Note: the PDK is modified. The flow below ran on IHP SG13G2 with a modified .lib file, in which the cells' delays, pin capacitances and power were randomly rescaled. The results are therefore not those of the original IHP SG13G2. The other PDK files (.lef, .gds, wire RC) are unchanged.

**config.mk**
```make
export PLATFORM = ihp-sg13g2
export DESIGN_NAME = prng_decimal_display
export DESIGN_NICKNAME = d
export VERILOG_FILES = /design/src/rtl/prng_decimal_display.sv
export SDC_FILE = /design/constraint.sdc
export NUM_CORES = 1
export LEC_CHECK = 0
export BUFFER_PORTS_ARGS = -buffer_cell sg13g2_buf_2
export CORE_ASPECT_RATIO = 1.75
export CORE_UTILIZATION = 39
export DETAILED_ROUTE_END_ITERATION = 16
export GPL_TIMING_DRIVEN = 0
export LIB_FILES = /design/modified/sg13g2_stdcell_typ_1p20V_25C.lib
export MAX_ROUTING_LAYER = Metal4
export PLACE_DENSITY = 0.55
export SYNTH_ARGS = -nofsm -noshare
export SYNTH_HDL_FRONTEND = slang
export SYNTH_SLANG_ARGS = --single-unit
export TNS_END_PERCENT = 5
```
**constraint.sdc**
```tcl
create_clock -name clk -period 4.8 [get_ports clk]
set_clock_uncertainty 0.05 [all_clocks]
set_input_delay 0.96 -clock clk [delete_from_list [all_inputs] [get_ports clk]]
set_output_delay 0.96 -clock clk [all_outputs]
set_load 0.005 [all_outputs]
```
**src/rtl/prng_decimal_display.sv**
```systemverilog
// Maximal-length Fibonacci LFSR (free-run or single-step) with a sequential double-dabble
// converter driving a 4-digit multiplexed active-low seven-segment display.
module prng_decimal_display #(
    parameter int unsigned WIDTH    = 8,
    parameter int unsigned STEP_DIV = 50_000_000,
    parameter int unsigned SCAN_DIV = 100_000,
    parameter bit          BLANK_LZ = 1'b1
) (
    input  logic             clk,
    input  logic             rst,
    input  logic             set_i,
    input  logic [WIDTH-1:0] seed_i,
    input  logic             run_i,
    input  logic             step_i,
    output logic [WIDTH-1:0] rnd_o,
    output logic             bcd_valid_o,
    output logic [6:0]       seg_o,
    output logic [3:0]       an_o,
    output logic             dp_o
);

    localparam int unsigned StepW = $clog2(STEP_DIV);
    localparam int unsigned ScanW = (SCAN_DIV > 1) ? $clog2(SCAN_DIV) : 1;

    if (WIDTH != 4 && WIDTH != 8 && WIDTH != 12 && WIDTH != 13) begin : g_bad_width
        $error("prng_decimal_display: WIDTH must be 4, 8, 12 or 13");
    end
    if (STEP_DIV <= WIDTH + 3) begin : g_bad_step_div
        $error("prng_decimal_display: STEP_DIV must exceed WIDTH+3");
    end
    if (SCAN_DIV < 1) begin : g_bad_scan_div
        $error("prng_decimal_display: SCAN_DIV must be at least 1");
    end

    function automatic logic [WIDTH-1:0] tap_mask();
        logic [31:0] m;
        m = 32'h0;
        case (WIDTH)
            4:       m = 32'h0000_000C;
            8:       m = 32'h0000_00B8;
            12:      m = 32'h0000_0829;
            13:      m = 32'h0000_100D;
            default: m = 32'h0;
        endcase
        return m[WIDTH-1:0];
    endfunction

    localparam logic [WIDTH-1:0] TapMask = tap_mask();
    localparam logic [WIDTH-1:0] RndOne  = {{(WIDTH-1){1'b0}}, 1'b1};

    function automatic logic [6:0] seg_decode(input logic [3:0] d);
        case (d)
            4'd0:    return 7'h40;
            4'd1:    return 7'h79;
            4'd2:    return 7'h24;
            4'd3:    return 7'h30;
            4'd4:    return 7'h19;
            4'd5:    return 7'h12;
            4'd6:    return 7'h02;
            4'd7:    return 7'h78;
            4'd8:    return 7'h00;
            4'd9:    return 7'h10;
            default: return 7'h7F;
        endcase
    endfunction

    typedef enum logic [1:0] {StIdle, StLoad, StShift, StDone} conv_state_e;

    logic [WIDTH-1:0] rnd_q, rnd_d, rnd_next;
    logic [StepW-1:0] step_cnt_q, step_cnt_d;
    logic             upd;
    logic             conv_req_q;

    conv_state_e      state_q, state_d;
    logic             pend_q, pend_d;
    logic [3:0]       cnt_q, cnt_d;
    logic [15:0]      bcd_q, bcd_d, bcd_adj;
    logic [WIDTH-1:0] sh_q, sh_d;
    logic [15:0]      digits_q, digits_d;
    logic             valid_q, valid_d;

    logic [ScanW-1:0] scan_cnt_q, scan_cnt_d;
    logic [1:0]       idx_q, idx_d;
    logic [6:0]       seg_q, seg_d;
    logic [3:0]       an_q, an_d;
    logic [3:0]       blank;

    assign rnd_next = {rnd_q[WIDTH-2:0], ^(rnd_q & TapMask)};

    // LFSR update: set beats advance; zero seed would lock up, so it maps to 1.
    always_comb begin
        rnd_d      = rnd_q;
        step_cnt_d = step_cnt_q;
        upd        = 1'b0;
        if (set_i) begin
            rnd_d      = (seed_i == '0) ? RndOne : seed_i;
            step_cnt_d = '0;
            upd        = 1'b1;
        end else if (run_i) begin
            if (step_cnt_q == StepW'(STEP_DIV - 1)) begin
                step_cnt_d = '0;
                rnd_d      = rnd_next;
                upd        = 1'b1;
            end else begin
                step_cnt_d = step_cnt_q + 1'b1;
            end
        end else begin
            step_cnt_d = '0;
            if (step_i) begin
                rnd_d = rnd_next;
                upd   = 1'b1;
            end
        end
    end

    always_comb begin
        bcd_adj = bcd_q;
        for (int i = 0; i < 4; i++) begin
            if (bcd_q[4*i +: 4] >= 4'd5) begin
                bcd_adj[4*i +: 4] = bcd_q[4*i +: 4] + 4'd3;
            end
        end
    end

    always_comb begin
        state_d  = state_q;
        pend_d   = pend_q;
        cnt_d    = cnt_q;
        bcd_d    = bcd_q;
        sh_d     = sh_q;
        digits_d = digits_q;
        valid_d  = 1'b0;
        case (state_q)
            StIdle: begin
                if (conv_req_q) state_d = StLoad;
            end
            StLoad: begin
                sh_d    = rnd_q;
                bcd_d   = '0;
                cnt_d   = '0;
                state_d = StShift;
                if (conv_req_q) pend_d = 1'b1;
            end
            StShift: begin
                bcd_d = (bcd_adj << 1) | {15'b0, sh_q[WIDTH-1]};
                sh_d  = sh_q << 1;
                cnt_d = cnt_q + 4'd1;
                if (cnt_q == 4'(WIDTH - 1)) state_d = StDone;
                if (conv_req_q) pend_d = 1'b1;
            end
            StDone: begin
                digits_d = bcd_q;
                valid_d  = 1'b1;
                if (pend_q || conv_req_q) begin
                    state_d = StLoad;
                    pend_d  = 1'b0;
                end else begin
                    state_d = StIdle;
                end
            end
            default: state_d = StIdle;
        endcase
    end

    // Outputs are computed from next-state so they move only on scan advance or digit update.
    always_comb begin
        scan_cnt_d = scan_cnt_q + 1'b1;
        idx_d      = idx_q;
        if (scan_cnt_q == ScanW'(SCAN_DIV - 1)) begin
            scan_cnt_d = '0;
            idx_d      = idx_q + 2'd1;
        end
        blank[0] = 1'b0;
        blank[1] = BLANK_LZ && (digits_d[15:4] == 12'h0);
        blank[2] = BLANK_LZ && (digits_d[15:8] == 8'h0);
        blank[3] = BLANK_LZ && (digits_d[15:12] == 4'h0);
        seg_d    = blank[idx_d] ? 7'h7F : seg_decode(digits_d[{idx_d, 2'b00} +: 4]);
        an_d     = ~(4'b0001 << idx_d);
    end

    always_ff @(posedge clk or posedge rst) begin
        if (rst) begin
            rnd_q      <= RndOne;
            step_cnt_q <= '0;
            conv_req_q <= 1'b0;
            state_q    <= StIdle;
            pend_q     <= 1'b0;
            cnt_q      <= '0;
            bcd_q      <= '0;
            sh_q       <= '0;
            digits_q   <= 16'h0001;
            valid_q    <= 1'b0;
            scan_cnt_q <= '0;
            idx_q      <= 2'd0;
            seg_q      <= 7'h79;
            an_q       <= 4'b1110;
        end else begin
            rnd_q      <= rnd_d;
            step_cnt_q <= step_cnt_d;
            conv_req_q <= upd;
            state_q    <= state_d;
            pend_q     <= pend_d;
            cnt_q      <= cnt_d;
            bcd_q      <= bcd_d;
            sh_q       <= sh_d;
            digits_q   <= digits_d;
            valid_q    <= valid_d;
            scan_cnt_q <= scan_cnt_d;
            idx_q      <= idx_d;
            seg_q      <= seg_d;
            an_q       <= an_d;
        end
    end

    assign rnd_o       = rnd_q;
    assign bcd_valid_o = valid_q;
    assign seg_o       = seg_q;
    assign an_o        = an_q;
    assign dp_o        = 1'b1;

endmodule
```
**ihp-sg13g2_excerpts/config.mk**
```make
# From ihp-sg13g2/config.mk (excerpt)
# A value set with ?= is a default, which the design's own settings replace.
export DONT_USE_CELLS += \
sg13g2_lgcp_1 \
sg13g2_sighold \
sg13g2_slgcp_1 \
sg13g2_dfrbp_2
export IO_PLACER_V ?= Metal2
export IO_PLACER_H ?= Metal3
export MIN_ROUTING_LAYER    ?= Metal2
export MAX_ROUTING_LAYER    ?= Metal5
```
**ihp-sg13g2_excerpts/tech.lef**
```lef
# From ihp-sg13g2/lef/sg13g2_tech.lef (excerpt)
LAYER Metal1
  TYPE ROUTING ;
  DIRECTION HORIZONTAL ;
  PITCH 0.42 ;
  WIDTH 0.16 ;
END Metal1
LAYER Metal2
  TYPE ROUTING ;
  DIRECTION VERTICAL ;
  PITCH 0.48 ;
  WIDTH 0.20 ;
END Metal2
LAYER Metal3
  TYPE ROUTING ;
  DIRECTION HORIZONTAL ;
  PITCH 0.42 ;
  WIDTH 0.20 ;
END Metal3
LAYER Metal4
  TYPE ROUTING ;
  DIRECTION VERTICAL ;
  PITCH 0.48 ;
  WIDTH 0.20 ;
END Metal4
LAYER Metal5
  TYPE ROUTING ;
  DIRECTION HORIZONTAL ;
  PITCH 0.42 ;
  WIDTH 0.20 ;
END Metal5
# From ihp-sg13g2/lef/sg13g2_stdcell.lef (excerpt)
SITE CoreSite
  CLASS CORE ;
  SIZE 0.48 BY 3.78 ;
END CoreSite
```
**ihp-sg13g2_excerpts/setRC.tcl**
```tcl
# From ihp-sg13g2/setRC.tcl (excerpt)
# Resistance in kohm and capacitance in pF, per um of wire. Final timing uses extracted values instead.
set_layer_rc -layer Metal2 -resistance 2.53519E-03 -capacitance 1.69121E-04
set_layer_rc -layer Metal3 -resistance 1.54329E-03 -capacitance 1.82832E-04
set_layer_rc -layer Metal4 -resistance 6.31424E-04 -capacitance 1.66454E-04
set_layer_rc -layer Metal5 -resistance 6.84051E-04 -capacitance 8.57431E-05
set_wire_rc -signal -resistance 2.07259E-03 -capacitance 1.73072E-04
set_wire_rc -clock -resistance 2.48603E-03 -capacitance 1.44812E-04
```
**ihp-sg13g2_excerpts/modified/cells.lib**
```liberty
/* Modified .lib (not the original IHP SG13G2 values) */
/* Excerpt of the modified library that the flow read. It holds, for a selection of cell families,
   the type with the most instances after synthesis (run 1). It also covers part of the worst setup
   path after synthesis (run 1). Some of that path's arcs have their delay table, with only the
   index points near the path's slews and loads. Further tables are examples, with their first few
   index points only. Other cells, attributes and tables are omitted. */
/* /design/modified/sg13g2_stdcell_typ_1p20V_25C.lib (modified) */
library (sg13g2_stdcell_typ_1p20V_25C) {
  delay_model : table_lookup;
  capacitive_load_unit (1,pf);
  leakage_power_unit : "1pW";
  time_unit : "1ns";
  voltage_unit : "1V";
  nom_voltage : 1.2;
  power_lut_template (POWER_7x7ds1) {
    variable_1 : input_transition_time;
    variable_2 : total_output_net_capacitance;
  }
  lu_table_template (TIMING_DELAY_7x7ds1) {
    variable_1 : input_net_transition;
    variable_2 : total_output_net_capacitance;
  }
  power_lut_template (passive_POWER_7x1ds1) {
    variable_1 : input_transition_time;
  }
  cell (sg13g2_a22oi_1) {
    area : 10.8486;
    cell_leakage_power : 244.402;
    pin (Y) {
      direction : "output";
      function : "!((A1*A2)+(B1*B2))";
      timing () {
        related_pin : "A1";
        timing_sense : negative_unate;
        timing_type : combinational;
        cell_rise (TIMING_DELAY_7x7ds1) {
          index_1 ("0.0186, 0.0966");
          index_2 ("0.001, 0.0234");
          values ( \
            "0.039475, 0.135452", \
            "0.0598804, 0.159765" \
          );
        }
      }
    }
    pin (A1) {
      direction : "input";
      capacitance : 0.00307257;
    }
    pin (A2) {
      direction : "input";
      capacitance : 0.00306473;
    }
    pin (B1) {
      direction : "input";
      capacitance : 0.00300749;
    }
    pin (B2) {
      direction : "input";
      capacitance : 0.00298524;
    }
  }
  cell (sg13g2_and2_1) {
    area : 9.072;
    cell_leakage_power : 315.127;
    pin (X) {
      direction : "output";
      function : "(A*B)";
      timing () {
        related_pin : "A";
        timing_sense : positive_unate;
        timing_type : combinational;
        cell_rise (TIMING_DELAY_7x7ds1) {
          index_1 ("0.0186, 0.0966, 0.174");
          index_2 ("0.001, 0.0234");
          values ( \
            "0.0464082, 0.0945574", \
            "0.068941, 0.117772", \
            "0.0837277, 0.133136" \
          );
        }
      }
    }
    pin (A) {
      direction : "input";
      capacitance : 0.00274596;
    }
    pin (B) {
      direction : "input";
      capacitance : 0.00273901;
    }
  }
  cell (sg13g2_buf_1) {
    area : 7.2576;
    cell_leakage_power : 150.031;
    pin (X) {
      direction : "output";
      function : "A";
      timing () {
        related_pin : "A";
        timing_sense : positive_unate;
        timing_type : combinational;
        cell_fall (TIMING_DELAY_7x7ds1) {
          index_1 ("0.0186, 0.0966, 0.174");
          index_2 ("0.001, 0.0234, 0.039");
          values ( \
            "0.0421586, 0.0863128, 0.114219", \
            "0.068385, 0.113709, 0.141668", \
            "0.0843368, 0.130771, 0.158818" \
          );
        }
      }
    }
    pin (A) {
      direction : "input";
      capacitance : 0.00242183;
    }
  }
  cell (sg13g2_dfrbpq_1) {
    area : 48.9888;
    cell_leakage_power : 924.034;
    pin (Q) {
      direction : "output";
      function : "IQ";
      timing () {
        related_pin : "CLK";
        timing_sense : non_unate;
        timing_type : rising_edge;
        cell_rise (TIMING_DELAY_7x7ds1) {
          index_1 ("0.0186, 0.0966");
          index_2 ("0.001, 0.0234, 0.039");
          values ( \
            "0.118797, 0.168383, 0.201303", \
            "0.147351, 0.197374, 0.230382" \
          );
        }
      }
    }
    pin (CLK) {
      direction : "input";
      capacitance : 0.00318513;
      internal_power () {
        rise_power (passive_POWER_7x1ds1) {
          index_1 ("0.0186, 0.0966");
          values ( \
            "0.0114887, 0.0110869" \
          );
        }
      }
    }
    pin (D) {
      direction : "input";
      capacitance : 0.00163256;
    }
    pin (RESET_B) {
      direction : "input";
      capacitance : 0.00584966;
    }
    ff (IQ,IQN) {
      clear : "RESET_B'";
      clocked_on : "CLK";
      next_state : "D";
    }
  }
  cell (sg13g2_inv_1) {
    area : 5.4432;
    cell_leakage_power : 103.955;
    pin (Y) {
      direction : "output";
      function : "!(A)";
      timing () {
        related_pin : "A";
        timing_sense : negative_unate;
        timing_type : combinational;
        cell_rise (TIMING_DELAY_7x7ds1) {
          index_1 ("0.0186, 0.0966");
          index_2 ("0.001, 0.0234, 0.039");
          values ( \
            "0.0100767, 0.0415995, 0.0627871", \
            "0.0195184, 0.0624157, 0.0844476" \
          );
        }
      }
    }
    pin (A) {
      direction : "input";
      capacitance : 0.00255203;
    }
  }
  cell (sg13g2_mux2_1) {
    area : 18.144;
    cell_leakage_power : 539.482;
    pin (X) {
      direction : "output";
      function : "(!S*A0)+(S*A1)";
      timing () {
        related_pin : "A0";
        timing_sense : positive_unate;
        timing_type : combinational;
        cell_rise (TIMING_DELAY_7x7ds1) {
          index_1 ("0.0186, 0.0966");
          index_2 ("0.001, 0.0234, 0.039");
          values ( \
            "0.0528785, 0.100146, 0.129856", \
            "0.0766482, 0.124138, 0.153913" \
          );
        }
      }
    }
    pin (A0) {
      direction : "input";
      capacitance : 0.00294738;
    }
    pin (A1) {
      direction : "input";
      capacitance : 0.00305769;
    }
    pin (S) {
      direction : "input";
      capacitance : 0.00535333;
    }
  }
  cell (sg13g2_nand2_1) {
    area : 7.2576;
    cell_leakage_power : 161.679;
    pin (Y) {
      direction : "output";
      function : "!(A*B)";
    }
    pin (A) {
      direction : "input";
      capacitance : 0.0024819;
    }
    pin (B) {
      direction : "input";
      capacitance : 0.00256118;
    }
  }
  cell (sg13g2_nand2b_1) {
    area : 9.072;
    pin (Y) {
      direction : "output";
      function : "!(!A_N*B)";
      timing () {
        related_pin : "A_N";
        timing_sense : positive_unate;
        timing_type : combinational;
        cell_fall (TIMING_DELAY_7x7ds1) {
          index_1 ("0.0186, 0.0966");
          index_2 ("0.001, 0.0234");
          values ( \
            "0.0382167, 0.0967985", \
            "0.0578634, 0.116807" \
          );
        }
      }
    }
    pin (A_N) {
      direction : "input";
      capacitance : 0.00192827;
    }
    pin (B) {
      direction : "input";
      capacitance : 0.00260182;
    }
  }
  cell (sg13g2_nor2_1) {
    area : 7.2576;
    cell_leakage_power : 175.798;
    pin (Y) {
      direction : "output";
      function : "!(A+B)";
      timing () {
        related_pin : "A";
        timing_sense : negative_unate;
        timing_type : combinational;
        cell_rise (TIMING_DELAY_7x7ds1) {
          index_1 ("0.0186, 0.0966, 0.174");
          index_2 ("0.001, 0.0234");
          values ( \
            "0.0356557, 0.146979", \
            "0.055769, 0.173434", \
            "0.0666978, 0.196517" \
          );
        }
      }
      internal_power () {
        related_pin : "B";
        rise_power (POWER_7x7ds1) {
          index_1 ("0.0186, 0.0966, 0.174");
          index_2 ("0.001, 0.0234");
          values ( \
            "0.00225438, 0.00267604", \
            "0.00217019, 0.00242041", \
            "0.00232571, 0.00239808" \
          );
        }
      }
    }
    pin (A) {
      direction : "input";
      capacitance : 0.00291905;
    }
    pin (B) {
      direction : "input";
      capacitance : 0.0028023;
    }
  }
  cell (sg13g2_o21ai_1) {
    area : 9.072;
    cell_leakage_power : 184.894;
    pin (Y) {
      direction : "output";
      function : "!((A1+A2)*B1)";
      timing () {
        related_pin : "A1";
        timing_sense : negative_unate;
        timing_type : combinational;
        cell_rise (TIMING_DELAY_7x7ds1) {
          index_1 ("0.0186, 0.0966, 0.174");
          index_2 ("0.001, 0.0234");
          values ( \
            "0.043447, 0.145358", \
            "0.0619764, 0.166421", \
            "0.0740246, 0.184447" \
          );
        }
      }
      internal_power () {
        related_pin : "B1";
        rise_power (POWER_7x7ds1) {
          index_1 ("0.0186, 0.0966");
          index_2 ("0.001, 0.0234");
          values ( \
            "0.00155353, 0.00202463", \
            "0.00141284, 0.00180812" \
          );
        }
      }
    }
    pin (A1) {
      direction : "input";
      capacitance : 0.0030344;
    }
    pin (A2) {
      direction : "input";
      capacitance : 0.00300654;
    }
    pin (B1) {
      direction : "input";
      capacitance : 0.00288867;
    }
  }
  cell (sg13g2_or2_1) {
    area : 9.072;
    cell_leakage_power : 235.535;
    pin (X) {
      direction : "output";
      function : "(A+B)";
      timing () {
        related_pin : "A";
        timing_sense : positive_unate;
        timing_type : combinational;
        cell_fall (TIMING_DELAY_7x7ds1) {
          index_1 ("0.0186, 0.0966, 0.174");
          index_2 ("0.001, 0.0234, 0.039");
          values ( \
            "0.0658371, 0.111737, 0.137317", \
            "0.0866825, 0.133166, 0.158769", \
            "0.101242, 0.148921, 0.17472" \
          );
        }
      }
    }
    pin (A) {
      direction : "input";
      capacitance : 0.00232062;
    }
    pin (B) {
      direction : "input";
      capacitance : 0.00215929;
    }
  }
  cell (sg13g2_tiehi) {
    area : 7.2576;
    cell_leakage_power : 86.5185;
    pin (L_HI) {
      direction : "output";
      function : "1";
    }
  }
  cell (sg13g2_xnor2_1) {
    area : 14.5152;
    cell_leakage_power : 301.889;
    pin (Y) {
      direction : "output";
      function : "!(A^B)";
      timing () {
        related_pin : "A";
        timing_sense : non_unate;
        timing_type : combinational;
        cell_rise (TIMING_DELAY_7x7ds1) {
          index_1 ("0.0186, 0.0966, 0.174");
          index_2 ("0.001, 0.0234");
          values ( \
            "0.041885, 0.14354", \
            "0.0630921, 0.168309", \
            "0.0762663, 0.189703" \
          );
        }
      }
    }
    pin (A) {
      direction : "input";
      capacitance : 0.0047223;
    }
    pin (B) {
      direction : "input";
      capacitance : 0.00427418;
    }
  }
}
```
(results with the modified .lib)
Use of the excerpt's cells after synthesis (run 1)
{"cell": "dfrbpq_1", "n": 113, "total_area_um2": 5535.7}
{"cell": "nor2_1", "n": 82, "total_area_um2": 595.1}
{"cell": "inv_1", "n": 57, "total_area_um2": 310.3}
{"cell": "o21ai_1", "n": 55, "total_area_um2": 499.0}
{"cell": "nand2_1", "n": 37, "total_area_um2": 268.5}
{"cell": "a22oi_1", "n": 30, "total_area_um2": 325.5}
{"cell": "buf_1", "n": 29, "total_area_um2": 210.5}
{"cell": "xnor2_1", "n": 27, "total_area_um2": 391.9}
{"cell": "mux2_1", "n": 22, "total_area_um2": 399.2}
{"cell": "and2_1", "n": 8, "total_area_um2": 72.6}
{"cell": "or2_1", "n": 5, "total_area_um2": 45.4}
{"cell": "nand2b_1", "n": 4, "total_area_um2": 36.3}
{"cell": "tiehi", "n": 1, "total_area_um2": 7.3}
{"cell": "other types (21)", "n": 153, "total_area_um2": 1852.5}
{"cell": "total", "n": 623, "total_area_um2": 10549.6}

Worst setup path after synthesis (run 1), arc by arc
No wires, ideal clock.
{"block": "synth_path_start", "path_kind": "input-to-reg", "port_arrival_ns": 0.9600}
{"cell": "buf_1", "arc": "A to X", "edges": "fall to fall", "input_slew_ns": 0.0000, "load_cap_pF": 0.0234, "arc_delay_ns": 0.0798, "out_arrival_ns": 1.0398}
{"cell": "nand2b_1", "arc": "A_N to Y", "edges": "fall to fall", "input_slew_ns": 0.0638, "load_cap_pF": 0.0024, "arc_delay_ns": 0.0532, "out_arrival_ns": 1.0930}
{"cell": "buf_1", "arc": "A to X", "edges": "fall to fall", "input_slew_ns": 0.0190, "load_cap_pF": 0.0165, "arc_delay_ns": 0.0729, "out_arrival_ns": 1.1659}
{"cell": "or2_1", "arc": "A to X", "edges": "fall to fall", "input_slew_ns": 0.0477, "load_cap_pF": 0.0024, "arc_delay_ns": 0.0765, "out_arrival_ns": 1.2424}
{"cell": "buf_1", "arc": "A to X", "edges": "fall to fall", "input_slew_ns": 0.0188, "load_cap_pF": 0.0083, "arc_delay_ns": 0.0566, "out_arrival_ns": 1.2990}
{"cell": "buf_1", "arc": "A to X", "edges": "fall to fall", "input_slew_ns": 0.0285, "load_cap_pF": 0.0295, "arc_delay_ns": 0.1006, "out_arrival_ns": 1.3996}
{"cell": "nor2_1", "arc": "A to Y", "edges": "fall to rise", "input_slew_ns": 0.0784, "load_cap_pF": 0.0016, "arc_delay_ns": 0.0543, "out_arrival_ns": 1.4539}
{"block": "synth_path_end", "arrival_time_ns": 1.4539, "required_time_ns": 4.6588, "slack_ns": 3.2049}

(results with the modified .lib)
==> impl.org, run 1 <==
** Yosys
- Share of Yosys cell area claimed by the top area cell type :: 52.5%
- Of the total synthesized cell area, the portion taken by XOR and XNOR cells is 6.60%.
- Synthesis produced 623 cells.
- Combinational family with the most area after synthesis :: simple AND/OR/NAND/NOR gates
- The synthesized netlist devotes 18.0% of its cell area to simple gates.
- A synthesized cell averages 16.9 um^2.
- Counting flops and latches in the post-synthesis netlist gives 113.
- Part of the Yosys area used for sequential elements :: 52.5%
- Post-synth top area cell :: sg13g2_dfrbpq_1
- Synth unique cells :: 34
- Of the post-synthesis cell area, the part taken by muxes is 5.42%.
- YS warnings :: 1
- Post-synthesis cell area :: 0.0106 mm^2
- Among all flip-flop cells after synthesis, the most frequent one is sg13g2_dfrbpq_1.
- Most area-consuming cells after synthesis :: sg13g2_dfrbpq_1, sg13g2_nor2_1, sg13g2_o21ai_1, sg13g2_mux2_1, sg13g2_xnor2_1
- Mapped Nets :: 636
- Complex-gate fraction of the synthesized area :: 11.2%

** Detailed routing
- Post-detailed-route via-to-cell ratio :: 6.42
- Remaining number of nets flagged by the antenna check after routing :: 0
- For this run, the detailed router's first-pass iteration total came to 5.
- Remaining routing DRC violations :: 0
- After the first detailed-routing iteration, the DRC count stood at 291.
- Detailed-route wire length :: 19.6 mm
- After detailed routing, the average wire length per cell comes to 25.8 um.
- In the final routing, the length of wire on Metal2 measures 11.6 mm.
- Wire segments on Metal3 add up to 6.92 mm in the final route.
- Routed wire length on Metal4 :: 1.09 mm
- Across all layers, the routed design uses 4870 vias.

** Clock tree
- Post-CTS setup buffers :: 0
- Maximum buffer depth of the clock tree :: 3
- For the worst-skew pair, the clock arrives at the later sink with an insertion delay of 300 ps.
- Register clock-pin slew on the reported worst setup and hold paths :: 20 ps
- CTS tree :: built
- The tree is rooted in a sg13g2_buf_8.
- The H-tree generated during clock tree synthesis spans 5 levels.
- Num CTS Buffers :: 49
- For this design, the CTS-stage hold fixing added 0 buffers.
- # clock sinks :: 113
- Gates resized during post-CTS repair numbered 0.

** Finish
- Area Growth Syn to Fin :: 21.0%
- Post-layout nets :: 759
- The repair_antennas step left the layout with diodes totalling 0.
- Fraction of layout cells with a size suffix above 1 :: 14.5%
- Cells fill 47.9% of the core in the end.
- After filler insertion, the fill cell instance count of the layout stands at 1572.

** STA
- The max-fanout violation count was 1.
- Worst-case headroom to the max-slew limit :: 87.3%
- Adding up every negative setup slack in the final design gives 0 ps.
- Setup repair after global routing left no endpoint under its margin.
- Maximum clock frequency :: 590 MHz
- For the finished layout, the period the worst path requires is 1690 ps.
- Setup violations remaining at the end of the flow were counted as 0.
- The final count of hold timing violations came to 0.
- Tcrit/Tclk final :: 35.3%
- Actual transition at the worst max-transition pin :: 319 ps
- The number of max-slew violations in the final report came to 0.

** Global route
- After global routing the overflow that remains totals 0.
- Tot GR Track Use :: 9.35%
- Vias in the first global route :: 4721
- Initial antenna violation count :: 0
- Largest net degree at the start of global routing :: 17
- Global-route wire length before repair :: 31.3 mm

** Pwr
- Static Leak :: 1440 nW
- The analysis attributes to net switching a power of 0.000922 W.
- Of the total power, combinational logic draws 19.6%.
- Clock network power share :: 36.1%
- Areal power density over the cells :: 298 mW/mm^2
- Sequential cells burn 44.3% of the power.
- The internal power of the cells totals 0.00288 W.
- Worst IR Drop VDD :: 5220 uV
- In this run switching power makes up 24.2% of total power.

** Die
- Pin placement for this block handled 34 I/O pins.
- The floorplan step set the die width to 159 um.
- Number of well taps :: 0
- After floorplanning, the core was sized to cover 0.0267 mm^2.
- The die is 253 um tall.
- In this run the core area contains 57 standard-cell rows.
- The initial utilization of the core area, before any placement, comes to 39.5%.
- Total die area :: 0.0402 mm^2

** Setup path
- In this run the critical register-to-register path is captured at seg_o[3].
- The worst setup path is captured at a register.
- Data arrival, critical path :: 1830 ps
- The critical path in this run is classified as register to register.
- The critical path ends at seg_o[3].
- Measured in cells, the most critical reg-to-reg path has a length of 11.
- The worst register-to-register path has a setup slack of 3110 ps.
- Startpoint type of the worst setup path :: register
- Maximum fanout encountered on the critical timing path :: 8
- At the worst endpoint, the required time is 4940 ps.
- Tracing the worst setup path back leads to its startpoint at scan_cnt_q[0].
- Critical register-to-register path startpoint :: scan_cnt_q[0]

** Flow run
- Max-cap violations in this run came to 0.

** Placed design
- Buffers placed on the I/O ports in this run total 31.
- Routability-driven placement finished with a final weighted congestion of 0.663.
- Half-perimeter wire length after placement :: 14.3 mm

** Min path
- Worst hold path class :: register to register

** Status
- Violations in the final reports :: fanout limit
- The run finished, with violations left.
## final cells by class
type / count / area (um^2) / area share (%)
clock buffers: 64 / 1640 / 12.8
plain buffers: 38 / 348 / 2.73
flip-flops and latches: 113 / 5540 / 43.4
tie cells: 1 / 7.26 / 0.0568
inverters: 57 / 310 / 2.43
repair buffers: 72 / 579 / 4.53
multi-input cells: 414 / 4350 / 34.1
## logic make-up after synthesis
| logic type | count (synthesis) |
|---|---|
| buffers and inverters | 95 |
| and+or+nand+nor | 219 |
| DFF | 113 |
| xor gates and xnor gates | 48 |
| other | 1 |
| AOI/OAI and AO/OA | 120 |
| muxes | 27 |
## synthesized netlist by cell type, drive strengths merged, types with 17 or more instances
cell    instances
dfrbpq        113
nor2           84
inv            57
o21ai          55
buf            38
nand2          37
a22oi          30
a21oi          27
xnor2          27
mux2           23
xor2           21
nand3          19
nor2b          17
## registers in the layout, summed over array words and instances (netlist names), 7 cells and up
signal and flops:
sh_q 8, scan_cnt_q 17, rnd_o 8, step_cnt_q 26, seg_o 7, digits_q 16, bcd_q 16
## power groups by stage
stage / combinational [W] / sequential, W / clock, W
2_1_floorplan: 0.000535 / 0.00166 / 0
3_3_place_gp: 0.000689 / 0.00169 / 0
3_5_place_dp: 0.000742 / 0.00169 / 0
4_1_cts: 0.000747 / 0.00168 / 0.00139
5_1_grt: 0.000833 / 0.00169 / 0.00145
6_report: 0.000745 / 0.00168 / 0.00137
## placed cells by master, fill, tap and decap left out, drive strengths merged
| cell | Yosys | final |
|---|---|---|
| nand2b | 4 | 4 |
| and4 | 7 | 7 |
| mux2 | 23 | 23 |
| inv | 57 | 57 |
| or2 | 5 | 5 |
| or4 | 2 | 2 |
| nand4 | 7 | 7 |
| nor3 | 14 | 14 |
| tiehi | 1 | 1 |
| a221oi | 5 | 5 |
| dfrbpq | 113 | 113 |
| xnor2 | 27 | 27 |
| o21ai | 55 | 55 |
| nor2b | 17 | 17 |
| nand2 | 37 | 37 |
| buf | 38 | 174 |
| nand3 | 19 | 19 |
| mux4 | 4 | 4 |
| a21o | 3 | 3 |
| nor2 | 84 | 84 |
| xor2 | 21 | 21 |
| and2 | 8 | 8 |
| a21oi | 27 | 27 |
| a22oi | 30 | 30 |
| nor4 | 11 | 11 |
| and3 | 4 | 4 |
## worst min path at each step
stage / from / endpoint / slack [ps] / cells after the start
2_1_floorplan: scan_cnt_q[0] / scan_cnt_q[0] / 130 / 1
3_3_place_gp: scan_cnt_q[0] / scan_cnt_q[0] / 140 / 1
3_5_place_dp: sh_q[6] / sh_q[6] / 150 / 2
4_1_cts: scan_cnt_q[4] / scan_cnt_q[4] / 160 / 1
5_1_grt: sh_q[6] / sh_q[6] / 170 / 2
6_report: scan_cnt_q[4] / scan_cnt_q[4] / 150 / 1
## critical path, stage by stage (launching register included)
cell and delay (ps):
sg13g2_dfrbpq_1 160, sg13g2_nand4_1 100, sg13g2_nor2_2 140, sg13g2_and4_1 140, sg13g2_buf_8 70, sg13g2_buf_16 50, sg13g2_buf_1 150, sg13g2_mux2_1 150
sg13g2_nor4_2 300, sg13g2_nor3_1 90, sg13g2_a21o_1 90, sg13g2_a221oi_1 80
## stage by stage
stage / hold WS [ps] / cells / cell area (um^2) / power [W] / setup slack [ps]
after floorplan: 135 / 623 / 10600 / 0.00220 / 2570
after global placement: 144 / 654 / 10800 / 0.00238 / 2140
after detailed placement: 151 / 695 / 11100 / 0.00243 / 2870
after CTS: 155 / 759 / 12800 / 0.00382 / 3120
after global routing: 165 / 759 / 12800 / 0.00398 / 2940
final: 153 / 759 / 12800 / 0.00380 / 3110
## layer usage
layer	GRT usage, %	vias to the layer above	share of wire, %
Metal4	0.567	0	5.6
Metal5	-	-	0
Metal2	19.5	2219	59
Metal3	8.33	171	35
Metal1	-	2480	-
Power figures use the tool's default switching activity.
==> run 2, diff against run 1 <==
PLACE_DENSITY = 0.58   (was 0.55)
clock period = 1.4 ns   (was 4.8 ns; I/O delays follow)
(results with the modified .lib)
==> run 2 against run 1 <==
The run still ends with fanout limit unresolved; count of clock-buffer cells in the layout unchanged; fmax increased by 26%; first-iteration DRC count decreased by 5.2%; clock power increased to 3.4 times the previous value; total power increased to 3.5 times the previous value; largest power group unchanged; highest routed layer unchanged.
==> impl.org, run 2 (same netlist as run 1, synthesis figures left out) <==
** Status
- Result of the run :: complete, but fails checks
- Violations in the final reports :: fanout limit

** Die
- Overall die width :: 159 um (unchanged)
- Core area :: 0.0267 mm^2 (unchanged)
- I/O Pins :: 34 (unchanged)
- The area enclosed by the die boundary came to 0.0402 mm^2 (unchanged).
- Number of well taps :: 0 (unchanged)
- The die extent in y is 253 um (unchanged).
- The starting density of the core is 39.5% (unchanged).
- The number of standard-cell rows in the floorplan came to 57 (unchanged).

** Global route
- Global-route wire length before repair :: 31.2 mm (-0.48%)
- The via count of the first global-routing pass came to 4814 (+2.0%).
- Largest net degree at the start of global routing :: 17 (unchanged)
- Initial antenna violation count :: 0 (unchanged)
- GRT overflow :: 0 (unchanged)
- The combined global-route utilization of all metal layers came to 9.23% (-0.11 points).

** STA
- The count of final setup violators is 0 (unchanged).
- Smallest setup slack after layout :: 59.6 ps (-3050 ps)
- The peak clock frequency supported by timing is 746 MHz (+26%).
- The final cycle utilization of the critical path came to 95.7% (+60 points).
- The minimum clock period was 1340 ps (-354 ps).
- The number of max-slew violations in the final report was 0 (unchanged).
- RSZ-0062 raised after global routing :: yes
- The final count of hold timing violations is 0 (unchanged).
- Worst-case headroom to the max-slew limit :: 88.4% (+1.1 points)
- Actual transition at the worst max-transition pin :: 292 ps (-27.8 ps)
- Pins over their fanout limit :: 1 (unchanged)

** Finish
- The number of fill cells came to 1550 (-1.4%).
- Register with the most flip-flops :: step_cnt_q
- Flip-flop count of the largest register after layout :: 26 (unchanged)
- The library cells used most frequently in the layout, excluding fill and tap cells, are sg13g2_dfrbpq_1, sg13g2_nor2_1, sg13g2_buf_1.
- The largest registers in the layout are step_cnt_q: 26 flops, scan_cnt_q: 17 flops.
- The ratio of cells with drive above 1 in the final layout is 17.7% (+3.2 points).
- The antenna diode count was 0 (unchanged).
- Final core utilization :: 48.9% (+1.1 points)
- From synthesis to final layout, the design area changed by 23.7%.
- Most common cell after layout, fill and taps aside :: sg13g2_dfrbpq_1
- The number of nets in the layout is 779 (+2.6%).
- Area of all placed cells without fillers :: 0.0131 mm^2 (+2.2%)

** Clock tree
- Hold_buf cts :: 0 (unchanged)
- Clock insertion delay at the later pin of the skew report :: 290 ps (about the same)
- Root buffer cell :: sg13g2_buf_8
- Maximum level of the CTS H-tree :: 5 (unchanged)
- Register clock-pin slew on the reported worst setup and hold paths :: 20 ps (about the same)
- Num CTS Buffers :: 49 (unchanged)
- The number of sinks handled by clock tree synthesis was 113 (unchanged).
- Maximum buffer depth of the clock tree :: 3 (unchanged)
- TritonCTS built the clock tree.

** Setup path
- Counting stages on the worst path, the most repeated cell is sg13g2_nor4_2.
- Buffers plus inverters on the worst setup path :: 4 (+1)
- Slowest stage cell, crit path :: sg13g2_nor4_2
- The depth of the worst register-to-register path is 11 (unchanged).
- STA classifies the critical path startpoint as a register.
- The worst setup path is of the register to register kind.
- The critical path arrival is 1480 ps (-350 ps).
- The worst register-to-register path ends at seg_o[3].
- The worst path required time is 1540 ps (-3400 ps).
- Critical register-to-register path startpoint :: scan_cnt_q[16]
- Critical-path cell list :: inv_1, nor4_2, and4_1, buf_8, buf_1, mux2_1, nor4_2, buf_2, nor3_2, a21o_1, a221oi_1
- The worst setup path is captured at a register.
- Cell class contributing the biggest share of worst-path delay :: simple AND/OR/NAND/NOR gates
- The largest fanout of any net on the critical path is 7 (-1).
- Internal reg-to-reg setup slack :: 60 ps (-3050 ps)
- Maximum single-stage delay on the critical path :: 160 ps (-140 ps)

** Detailed routing
- Total length of routed Metal3 wires :: 7.05 mm (+1.8%)
- Drt first pass iters :: 5 (unchanged)
- Wirelength per Cell :: 25.2 um (-2.3%)
- Detailed-route wire length :: 19.6 mm (+0.29%)
- Initial detailed-routing violation count :: 276 (-5.2%)
- The via total after detailed routing was 4991 (+2.5%).
- The Metal2 layer wirelength in the final routing was 11.4 mm (-1.9%).
- The post-detailed-route count of antenna-violating nets came to 0 (unchanged).
- The via density per instance came to 6.41 (-0.15%).
- The Metal4 layer wire length in the routed design was 1.23 mm (+13%).
- Remaining routing DRC violations :: 0 (unchanged)

** Min path
- Worst hold path stage count :: 3 (+2)
- Critical hold path startpoint :: seed_i[3]
- The tightest min-delay check is of the input pin to register type.
- The path with the worst hold slack has its endpoint at rnd_o[3].

** Flow run
- The max-capacitance violation count was 0 (unchanged).

** Placed design
- Final GP Congestion :: 0.619 (-6.7%)
- The worst setup slack before clock tree synthesis was -265 ps (-3140 ps).
- The number of port buffers is 31 (unchanged).
- The area after detailed placement came to 0.0111 mm^2 (about the same).
- Half-perimeter wire length after placement :: 14.2 mm (-0.60%)

** Pwr
- The combinational fraction of design power was 20.3% (+0.7 points).
- Static Leak :: 1420 nW (-1.6%)
- The reported net switching power was 0.00320 W (+250%).
- Worst IR Drop VDD :: 17000 uV (+230%)
- Flop pwr share :: 43.9% (-0.4 points)
- The overall power was 0.0131 W (+250%).
- Areal power density over the cells :: 1010 mW/mm^2 (+240%)
- Clock network power share :: 35.8% (-0.3 points)
- The switching share of power came to 24.3% (+0.092 points).
- The internal power consumption came to 0.00994 W (+250%).
## run 2: cell types whose count changed in the layout (fill, tap and decap cells not counted), sizes merged
cell  change
buf      +20
## run 2: power by group through the flow
stage / combinational [W] / sequential (W) / clock, W
2_1_floorplan: 0.00183 / 0.00570 / 0
3_3_place_gp: 0.00235 / 0.00577 / 0
3_5_place_dp: 0.00254 / 0.00579 / 0
4_1_cts: 0.00260 / 0.00577 / 0.00474
5_1_grt: 0.00294 / 0.00581 / 0.00492
6_report: 0.00267 / 0.00577 / 0.00470
## run 2: worst max-delay path by stage
stage               cells after the start  slack [ps]           start        to
CTS                                    11           8        idx_q[1]  seg_o[1]
global route                           12         -10  scan_cnt_q[16]  seg_o[3]
finish                                 11          60  scan_cnt_q[16]  seg_o[3]
detailed placement                     11        -270   scan_cnt_q[7]  seg_o[3]
floorplan                              10         100   scan_cnt_q[1]  seg_o[3]
global placement                       10         -60   scan_cnt_q[0]  seg_o[3]
## run 2: stage by stage
| stage | std cells | hold slack [ps] | TNS, ps |
|---|---|---|---|
| finish | 779 | 107 | 0 |
| global route | 779 | 95.6 | -19.5 |
| CTS | 764 | 89.4 | 0 |
| detailed placement | 695 | 148 | -1660 |
| global placement | 654 | 147 | -137 |
| floorplan | 623 | 135 | 0 |
## run 2: metal layers
metal | share of wire, % | GRT usage (%) | up-vias
Metal2 | 58 | 18.5 | 2289
Metal5 | 0 | - | -
Metal4 | 6.3 | 1.07 | 0
Metal3 | 36 | 8.40 | 193
Metal1 | - | - | 2509
## run 2: tightest hold or removal path, stage by stage
cell and delay (ps):
sg13g2_buf_2 50, sg13g2_a21oi_1 50, sg13g2_o21ai_1 30
## run 2: layout make-up
cell class / count / area, um^2 / area share [%]
Buffer: 36 / 336 / 2.57
Tie cell: 1 / 7.26 / 0.0556
Multi-Input combinational cell: 414 / 4400 / 33.7
Sequential cell: 113 / 5550 / 42.5
Timing Repair Buffer: 94 / 807 / 6.19
Inverter: 57 / 314 / 2.40
Clock buffer: 64 / 1640 / 12.6
## run 2: repair_timing
action	CTS	global route
gates resized for setup	9	18
setup endpoints to repair	7	13
setup buffers	6	16
pin swaps	4	12
cloned	0	0
